### src/rtl/led_pwm_breathe_if.sv
// Signal bundle between the upstream tick/enable source and the breathing LED block.
// The master side drives en/tick; the slave side returns led, duty and phase.
interface led_pwm_breathe_if #(
    parameter int PWM_BITS = 8
);
    logic                en;
    logic                tick;
    logic                led;
    logic [PWM_BITS-1:0] duty;
    logic [2:0]          phase;

    modport master (output en, tick, input led, duty, phase);
    modport slave  (input en, tick, output led, duty, phase);
endinterface

### src/rtl/led_pwm_breathe.sv
// Triangular breathing envelope stepped by an upstream tick, driving a glitch-free PWM LED.
// Optional square-law brightness correction is enabled with the LED_PWM_GAMMA_EN macro.
module led_pwm_breathe #(
    parameter int PWM_BITS   = 8,
    parameter int STEP       = 1,
    parameter int HOLD_TICKS = 16
) (
    input  logic             clk,
    input  logic             rst,
    led_pwm_breathe_if.slave bus
);

    typedef enum logic [2:0] {
        IDLE      = 3'd0,
        RAMP_UP   = 3'd1,
        HOLD_HIGH = 3'd2,
        RAMP_DOWN = 3'd3,
        HOLD_LOW  = 3'd4
    } state_t;

    localparam logic [PWM_BITS-1:0] MAX       = {PWM_BITS{1'b1}};
    localparam logic [PWM_BITS-1:0] ONE       = {{(PWM_BITS-1){1'b0}}, 1'b1};
    localparam logic [PWM_BITS:0]   STEP_EXT  = STEP[PWM_BITS:0];
    localparam int                  HOLD_LAST_I = HOLD_TICKS - 1;
    localparam logic [7:0]          HOLD_LAST = HOLD_LAST_I[7:0];

    state_t              state_q, state_d;
    logic [PWM_BITS-1:0] duty_q, duty_d;
    logic [7:0]          hold_q, hold_d;

    logic [PWM_BITS-1:0] pwm_cnt;
    logic [PWM_BITS-1:0] duty_act;
    logic [PWM_BITS-1:0] cmp;
    logic                led_q;

    // Step arithmetic carries one extra bit so overflow/underflow is visible for saturation.
    logic [PWM_BITS:0]   up_sum, dn_diff;
    logic [PWM_BITS-1:0] up_val, dn_val;

    assign up_sum  = {1'b0, duty_q} + STEP_EXT;
    assign dn_diff = {1'b0, duty_q} - STEP_EXT;
    assign up_val  = (up_sum > {1'b0, MAX}) ? MAX : up_sum[PWM_BITS-1:0];
    assign dn_val  = dn_diff[PWM_BITS] ? '0 : dn_diff[PWM_BITS-1:0];

    // NOTE: every always_comb output gets a default first so no path leaves it unassigned (no latch).
    always_comb begin
        state_d = state_q;
        duty_d  = duty_q;
        hold_d  = hold_q;
        case (state_q)
            IDLE: begin
                duty_d = '0;
                if (bus.en) state_d = RAMP_UP;
            end
            RAMP_UP: begin
                if (!bus.en) begin
                    state_d = RAMP_DOWN;
                end else if (bus.tick) begin
                    duty_d = up_val;
                    if (up_val == MAX) begin
                        state_d = HOLD_HIGH;
                        hold_d  = '0;
                    end
                end
            end
            HOLD_HIGH: begin
                if (!bus.en) begin
                    state_d = RAMP_DOWN;
                end else if (bus.tick) begin
                    if (hold_q == HOLD_LAST) state_d = RAMP_DOWN;
                    else                     hold_d  = hold_q + 8'd1;
                end
            end
            RAMP_DOWN: begin
                // A fade-out always runs to zero; en only decides where it lands.
                if (bus.tick) begin
                    duty_d = dn_val;
                    if (dn_val == '0) begin
                        if (bus.en) begin
                            state_d = HOLD_LOW;
                            hold_d  = '0;
                        end else begin
                            state_d = IDLE;
                        end
                    end
                end
            end
            HOLD_LOW: begin
                if (!bus.en) begin
                    state_d = IDLE;
                end else if (bus.tick) begin
                    if (hold_q == HOLD_LAST) state_d = RAMP_UP;
                    else                     hold_d  = hold_q + 8'd1;
                end
            end
            default: begin
                state_d = IDLE;
                duty_d  = '0;
                hold_d  = '0;
            end
        endcase
    end

    // NOTE: sequential state uses non-blocking assignments so all registers update from pre-edge values.
    always_ff @(posedge clk or posedge rst) begin
        if (rst) begin
            state_q <= IDLE;
            duty_q  <= '0;
            hold_q  <= '0;
        end else begin
            state_q <= state_d;
            duty_q  <= duty_d;
            hold_q  <= hold_d;
        end
    end

`ifdef LED_PWM_GAMMA_EN
    logic [PWM_BITS-1:0]   sq_unused;
    logic [2*PWM_BITS-1:0] duty_sq;

    assign duty_sq          = {{PWM_BITS{1'b0}}, duty_act} * {{PWM_BITS{1'b0}}, duty_act};
    assign {cmp, sq_unused} = duty_sq;
`else
    assign cmp = duty_act;
`endif

    // duty_act only reloads on the last count of a period, so a period never sees two duties.
    always_ff @(posedge clk or posedge rst) begin
        if (rst) begin
            pwm_cnt  <= '0;
            duty_act <= '0;
            led_q    <= 1'b0;
        end else begin
            pwm_cnt <= pwm_cnt + ONE;
            if (pwm_cnt == MAX) duty_act <= duty_q;
            led_q <= (pwm_cnt < cmp);
        end
    end

    assign bus.led   = led_q;
    assign bus.duty  = duty_q;
    assign bus.phase = state_q;

endmodule
### src/flat_wrapper.sv
// flat-port wrapper written by rule: the top's interface ports become plain ports
module led_pwm_breathe_flat 
#(
    parameter int PWM_BITS   = 8,
    parameter int STEP       = 1,
    parameter int HOLD_TICKS = 16
)
  (clk, rst, bus_en, bus_tick, bus_led, bus_duty, bus_phase);
  led_pwm_breathe_if #(.PWM_BITS(PWM_BITS)) bus_i ();
  input  logic clk;
  input  logic rst;
  input wire logic [$bits(bus_i.en)-1:0] bus_en;
  input wire logic [$bits(bus_i.tick)-1:0] bus_tick;
  output wire logic [$bits(bus_i.led)-1:0] bus_led;
  output wire logic [$bits(bus_i.duty)-1:0] bus_duty;
  output wire logic [$bits(bus_i.phase)-1:0] bus_phase;
  assign bus_i.en = bus_en;
  assign bus_i.tick = bus_tick;
  assign bus_led = bus_i.led;
  assign bus_duty = bus_i.duty;
  assign bus_phase = bus_i.phase;
  led_pwm_breathe #(.PWM_BITS(PWM_BITS), .STEP(STEP), .HOLD_TICKS(HOLD_TICKS)) u_core (.clk(clk), .rst(rst), .bus(bus_i));
endmodule
### config.mk
export PLATFORM = ihp-sg13g2
export DESIGN_NAME = led_pwm_breathe_flat
export DESIGN_NICKNAME = d
export VERILOG_FILES = /design/src/rtl/led_pwm_breathe_if.sv /design/src/rtl/led_pwm_breathe.sv /design/src/flat_wrapper.sv
export SDC_FILE = /design/constraint.sdc
export NUM_CORES = 1
export LEC_CHECK = 0
export ABC_CLOCK_PERIOD_IN_PS = 3100
export BUFFER_PORTS_ARGS = -buffer_cell sg13g2_buf_1
export CORE_ASPECT_RATIO = 0.8
export CORE_MARGIN = 20
export CORE_UTILIZATION = 35
export CTS_BUF_LIST = sg13g2_buf_8
export DETAILED_ROUTE_END_ITERATION = 10
export GPL_TIMING_DRIVEN = 0
export PLACE_DENSITY = 0.53
export RECOVER_POWER = 50
export SLEW_MARGIN = 25
export SYNTH_ARGS = -nofsm -noshare
export SYNTH_HDL_FRONTEND = slang
export SYNTH_SLANG_ARGS = --single-unit
### constraint.sdc
create_clock -name clk -period 3.1 [get_ports clk]
set_clock_uncertainty 0.1 [all_clocks]
set_input_delay 0.155 -clock clk [delete_from_list [all_inputs] [get_ports clk]]
set_output_delay 0.155 -clock clk [all_outputs]
set_load 0.01 [all_outputs]
==> results of run 1 <==
cell usage after synthesis, types with 2 or more instances:
| cell type | number |
|---|---|
| nor2b_1 | 8 |
| nand3_1 | 10 |
| nand3b_1 | 2 |
| mux2_1 | 6 |
| a21oi_1 | 22 |
| nand2b_1 | 10 |
| or2_2 | 2 |
| nor2_2 | 3 |
| nand2_1 | 17 |
| buf_2 | 2 |
| nor3_1 | 6 |
| or2_1 | 2 |
| nor4_1 | 4 |
| a22oi_1 | 5 |
| buf_1 | 3 |
| dfrbpq_1 | 36 |
| a221oi_1 | 5 |
| buf_4 | 3 |
| nor4_2 | 2 |
| nand4_1 | 7 |
| a21oi_2 | 2 |
| inv_1 | 17 |
| buf_8 | 2 |
| and4_1 | 3 |
| xor2_1 | 3 |
| xnor2_1 | 5 |
| a21o_1 | 4 |
| and2_1 | 6 |
| o21ai_1 | 35 |
| nor2_1 | 27 |
routing by layer:
layer	up-vias	share of wire	global-route usage
Metal1	1049	-	-
Metal2	891	0.46	0.111
Metal3	38	0.51	0.0888
Metal4	0	0.026	0
Metal5	-	0	0
sequential cells by signal, indices dropped and copies added (netlist names):
name,flops
u_core.bus.duty,8
u_core.cmp,8
u_core.hold_q,8
u_core.pwm_cnt,8
u_core.bus.phase,3
u_core.bus.led,1
stage by stage:
step           std cells  setup WS, ns  hold slack [ns]   util
2_1_floorplan        265          1.82            0.142      -
3_3_place_gp         280          1.62            0.191  0.382
3_5_place_dp         298          1.46            0.183  0.394
4_1_cts              311          1.46            0.108  0.416
5_1_grt              311          1.33            0.105  0.416
6_report             311          1.47            0.111  0.416
final cells by class:
| class | count | area (um^2) |
|---|---|---|
| fillers | 697 | 6330 |
| flip-flops and latches | 36 | 1760 |
| clock inverters | 4 | 21.8 |
| inverters | 17 | 92.5 |
| plain buffers | 11 | 176 |
| clock buffers | 9 | 212 |
| multi-input cells | 201 | 2000 |
| repair buffers | 33 | 240 |
worst paths after layout:
kind                                            startpoint                         endpoint  cells after the start
setup / recovery           u_core.bus.phase[1]$_DFFE_PP0P_     u_core.hold_q[2]$_DFFE_PP0P_                      9
hold / removal                                      bus_en  u_core.bus.phase[2]$_DFFE_PP0P_                      2
setup reg to reg           u_core.bus.phase[1]$_DFFE_PP0P_     u_core.hold_q[2]$_DFFE_PP0P_                      9
hold reg to reg             u_core.bus.duty[5]$_DFFE_PP0P_   u_core.bus.duty[5]$_DFFE_PP0P_                      1
max in group asynchronous                              rst   u_core.bus.duty[6]$_DFFE_PP0P_                      4
min in group asynchronous                              rst  u_core.bus.phase[2]$_DFFE_PP0P_                      3
where the power goes:
| group | internal (uW) | switching (uW) | total [uW] |
|---|---|---|---|
| Clock | 217 | 137 | 354 |
| Sequential | 727 | 45.4 | 773 |
| Combinational | 288 | 413 | 702 |
| Total | 1230 | 596 | 1830 |
logic make-up (layout without fill, tap and decap cells):
group | after synthesis | in the layout | synth area share
muxes | 6 | 6 | 0.0270
and+or+nand+nor | 114 | 114 | 0.262
DFF | 36 | 36 | 0.437
xor gates and xnor gates | 8 | 8 | 0.0288
buffers and inverters | 28 | 74 | 0.0665
AOI/OAI and AO/OA | 73 | 73 | 0.179
==> results.toml, run 1 <==
[worst_setup_path]
r2r_slack_ns = 1.47
critPathRequiredTime_ns = 3.05
crit_type = "flop to flop"
critPathTopFamily = "compound AO/OA/AOI/OAI gates"
crit_buf_inv = 3
startpoint_type = "flop"
cp_data_arrival_time_ns = 1.58
path_max_fanout = 8
slowest_stage = "nand3b_1"
critPathMostFrequentCell = "o21ai_1"
slowest_delay_ns = 0.29
path_cells = "buf_8 > buf_1 > nand3b_1 > a21oi_1 > a21oi_1 > o21ai_1 > buf_1 > o21ai_1 > o21ai_1"
end_kind = "flop"

[layout]
diodes = 0
synthToLayoutAreaGrowth_pct = 11.7
drive_gt1_frac = 0.0965
post-route-cell-area_mm2 = 0.00451
fin_nets = 313
final_cell_mix = "buf_1 (36), dfrbpq_1 (36), o21ai_1 (35), nor2_1 (27), a21oi_1 (22)"

[run_status]
outcome = "complete, no violations"

[die]
io_pins = 16
rows = 24
core_area_mm2 = 0.0108
taps = 0
initial_utilization = 0.372
die_area_mm2 = 0.0218
fp.dieW_um = 160
fp.dieH_um = 136

[placement]
gp_congestion = 0.475
io_buffers = 15
hpwl_um = 5460
dpl-instance-area_mm2 = 0.00428

[clocking]
cts_max_path_buffers = 2
cts_setup_buffers = 0
ctsHoldBuffers = 0
cts-htree-levels = 3
cts_tree = "done"
clk_pin_slew_ns = 0.03
numCtsBuffers = 9
clkLatencyLatePin_ns = 0.18
cts_sinks = 36
cts-resized-gates = 0
root_buffer = "buf_8"

[logic_synthesis]
yosys_register_bits = 36
synth_cell_types = 36
synth-warning-count = 1
syn-cell-area_mm2 = 0.00404
synthCells = 265
synthTopCellsByArea = "dfrbpq_1 (44%), o21ai_1 (7.9%), a21oi_1 (4.9%)"
ys.flop_type = "dfrbpq_1"
syn_avg_cell_area_um2 = 15.2
ys_seq_area_frac = 0.437
synthDominantCellAreaShare = 0.437
yosysTopAreaCell = "dfrbpq_1"
synthesis.nets = 269

[route]
drtIter0Drc = 130
vias = 1978
ant_nets = 0
wirelength_metal2_um = 3430
dr.pass1.iters = 4
drc = 0
wl_metal4_um = 196
viasPerCell = 6.36
wl_um = 7430
metal3WireLength_um = 3810
post_drt_wl_per_cell_um = 23.9

[power_and_ir_drop]
peakVddDrop_mv = 5.57
p_per_area_mw_per_mm2 = 405
p_leak_uw = 0.413
power_uw = 1830

[timing]
timing_hold_violations_final = 0
worst_slew_pin_slew_ns = 0.327
max_freq_mhz = 613
rsz0062_at_grt = "false"
drv_fanout = 0
relSlewSlack = 0.869
setup_viol = 0
period_share = 0.526
finalSetupTns_ns = 0
min_period_ns = 1.63
finalMaxSlewViolations = 0

[grt]
grt_pass1_vias = 1950
grt_max_degree = 9
antenna_found_initial = 0
grt_use_total = 0.0493
overflow = 0
grt_pass1_wl_um = 12000

[job]
drv_cap = 0

[worst_hold_path]
hp-class = "primary input to flop"
No activity file was read; power rests on OpenSTA's default activity.
==> inputs of run 2 (changes only) <==
--- a/config.mk
+++ b/config.mk
@@ -5,7 +5,8 @@
 export SDC_FILE = /design/constraint.sdc
 export NUM_CORES = 1
 export LEC_CHECK = 0
-export ABC_CLOCK_PERIOD_IN_PS = 3100
+export ABC_AREA = 1
+export ABC_CLOCK_PERIOD_IN_PS = 1600
 export BUFFER_PORTS_ARGS = -buffer_cell sg13g2_buf_1
 export CORE_ASPECT_RATIO = 0.8
 export CORE_MARGIN = 20
==> constraint.sdc (replaced) <==
create_clock -name clk -period 1.6 [get_ports clk]
set_clock_uncertainty 0.1 [all_clocks]
set_input_delay 0.08 -clock clk [delete_from_list [all_inputs] [get_ports clk]]
set_output_delay 0.08 -clock clk [all_outputs]
set_load 0.01 [all_outputs]
==> results.toml, run 2 <==
[worst_setup_path]
cp_data_arrival_time_ns = 1.46
end_kind = "primary output"
path_max_fanout = 7
crit_type = "flop to primary output"
startpoint_type = "flop"
critPathRequiredTime_ns = 1.42

[power_and_ir_drop]
p_per_area_mw_per_mm2 = 785
p_leak_uw = 0.390
peakVddDrop_mv = 6.30

[timing]
max_freq_mhz = 611
min_period_ns = 1.64
finalMaxSlewViolations = 0
setup_ws_ns = -0.0356
whs_ns = 0.115
setup_viol = 1
period_share = 1.02
worst_slew_pin_slew_ns = 0.275
rsz0062_at_grt = "true"
drv_fanout = 0
timing_hold_violations_final = 0
relSlewSlack = 0.890

[route]
wl_um = 7320
viasPerCell = 5.55
drtIter0Drc = 70
drc = 0
vias = 2075
post_drt_wl_per_cell_um = 19.6
dr.pass1.iters = 4
ant_nets = 0

[grt]
grt_pass1_vias = 2003
grt_use_total = 0.0464
grt_pass1_wl_um = 11300
overflow = 0
antenna_found_initial = 0
grt_max_degree = 9

[run_status]
outcome = "complete, but fails checks"
violations = "setup timing"

[layout]
nFillCells = 682
multi_input_area_mm2 = 0.00191
synthToLayoutAreaGrowth_pct = 20.7
register_area_mm2 = 0.00177
final_common_cell = "nand2_1"
final_cell_mix = "nand2_1 (80), buf_1 (58), inv_1 (40), dfrbpq_1 (33), nand3_1 (21)"
diodes = 0
fin_nets = 376
drive_gt1_frac = 0.139

[logic_synthesis]
synthDominantCellAreaShare = 0.448
synthTopCellsByArea = "dfrbpq_1 (45%), nand2_1 (15%), inv_1 (5.0%)"
synth_most_common_cell = "nand2_1"
synthesis.nets = 299
ys.flop_type = "dfrbpq_1"
ys_seq_area_frac = 0.448
synthCells = 295
syn_avg_cell_area_um2 = 13.4
synth-warning-count = 1
yosys_register_bits = 36
netlist_top_cells_count = "nand2_1 (81), dfrbpq_1 (36), inv_1 (36)"
synth_cell_types = 24
syn-cell-area_mm2 = 0.00394
yosysTopAreaCell = "dfrbpq_1"

[worst_hold_path]
hp-class = "primary input to flop"

[clocking]
clk_pin_slew_ns = 0.03
ctsHoldBuffers = 0
cts_max_path_buffers = 2
clkLatencyLatePin_ns = 0.17
cts_tree = "done"
root_buffer = "buf_8"
numCtsBuffers = 9
cts_sinks = 36
cts-htree-levels = 3

[die]
fp.dieW_um = 159
io_pins = 16
initial_utilization = 0.368
fp.dieH_um = 135
die_area_mm2 = 0.0214
core_area_mm2 = 0.0107
rows = 24
taps = 0

[placement]
pre_cts_slack_ns = -0.105
gp_congestion = 0.481
io_buffers = 15
hpwl_um = 5160

[job]
drv_cap = 0
==> run 2: cell count changes in the layout (fill, tap and decap cells not counted), moves of 6 or more <==
cell	change
nand2b_1	-6
nand4_1	-6
nand2_2	+12
inv_1	+19
nand3_1	+11
nand2_1	+63
nor3_1	+6
o21ai_1	-21
nor2_1	-8
buf_1	+22
mux2_1	-6
and2_1	-6
==> run 2: cell families (layout without fill, tap and decap cells) <==
logic type                Yosys count  in the layout  share of synthesized area
and+or+nand+nor                   166            166                      0.347
buffers and inverters              43            122                     0.0737
AOI/OAI and AO/OA                  41             41                     0.0985
DFF                                36             36                      0.448
xor gates and xnor gates            9              9                     0.0332
==> run 2: final timing paths <==
| path | from | to | slack (ns) | cells past startpoint |
|---|---|---|---|---|
| min | bus_tick | u_core.bus.duty[7]$_DFFE_PP0P_ | 0.12 | 5 |
| min in group asynchronous | rst | u_core.hold_q[2]$_DFFE_PP0P_ | 0.19 | 3 |
| max reg2reg | u_core.bus.duty[0]$_DFFE_PP0P_ | u_core.hold_q[3]$_DFFE_PP0P_ | 0.09 | 14 |
| max in group asynchronous | rst | u_core.hold_q[3]$_DFFE_PP0P_ | 0.89 | 4 |
| min reg2reg | u_core.pwm_cnt[0]$_DFF_PP0_ | u_core.pwm_cnt[0]$_DFF_PP0_ | 0.16 | 1 |
| max | u_core.bus.duty[0]$_DFFE_PP0P_ | bus_duty[0] | -0.04 | 15 |
==> run 2: timing repair <==
item / in CTS / in global routing
setup buffers: 2 / 39
pin swaps: 1 / 8
endpoints found under the setup margin: 16 / 22
gates cloned: 0 / 0
resized for setup: 5 / 17
==> run 2: per-stage QoR <==
step / instances / utilization / setup TNS (ns) / instance area [um^2] / power (uW)
after global routing: 374 / 0.444 / -0.461 / 4760 / 3960
final: 374 / 0.444 / -0.0356 / 4760 / 3730
after detailed placement: 321 / 0.386 / -1.01 / 4130 / 2660
after CTS: 336 / 0.410 / 0 / 4390 / 3400
after floorplan: 295 / - / 0 / 3940 / 2320
after global placement: 310 / 0.378 / 0 / 4050 / 2620
==> run 2: layout make-up <==
cell class                      count  area share
Multi-Input combinational cell    216       0.401
Sequential cell                    36       0.372
Timing Repair Buffer               67       0.122
Inverter                           40      0.0481
Clock buffer                        9      0.0446
Buffer                              2     0.00801
Clock inverter                      4     0.00458
==> run 2: layer usage <==
metal   wire length (um)  track usage
Metal2              3710        0.105
Metal3              3470       0.0833
Metal4               141            0
Metal5                 0            0
==> run 2: power by group <==
group	internal, uW	switching [uW]	total, uW
registers	1420	117	1530
clock network	420	260	680
logic	690	828	1520
total	2530	1210	3730
==> run 2: worst max-delay path, cell delays in order, from the launching register on <==
cell and delay (ns):
dfrbpq_2 0.23, buf_1 0.10, buf_1 0.07, buf_1 0.06, buf_1 0.07, buf_1 0.08, buf_1 0.07, buf_1 0.07
buf_1 0.07, buf_1 0.06, buf_1 0.06, buf_1 0.06, buf_1 0.07, buf_1 0.06, buf_1 0.06, buf_2 0.08
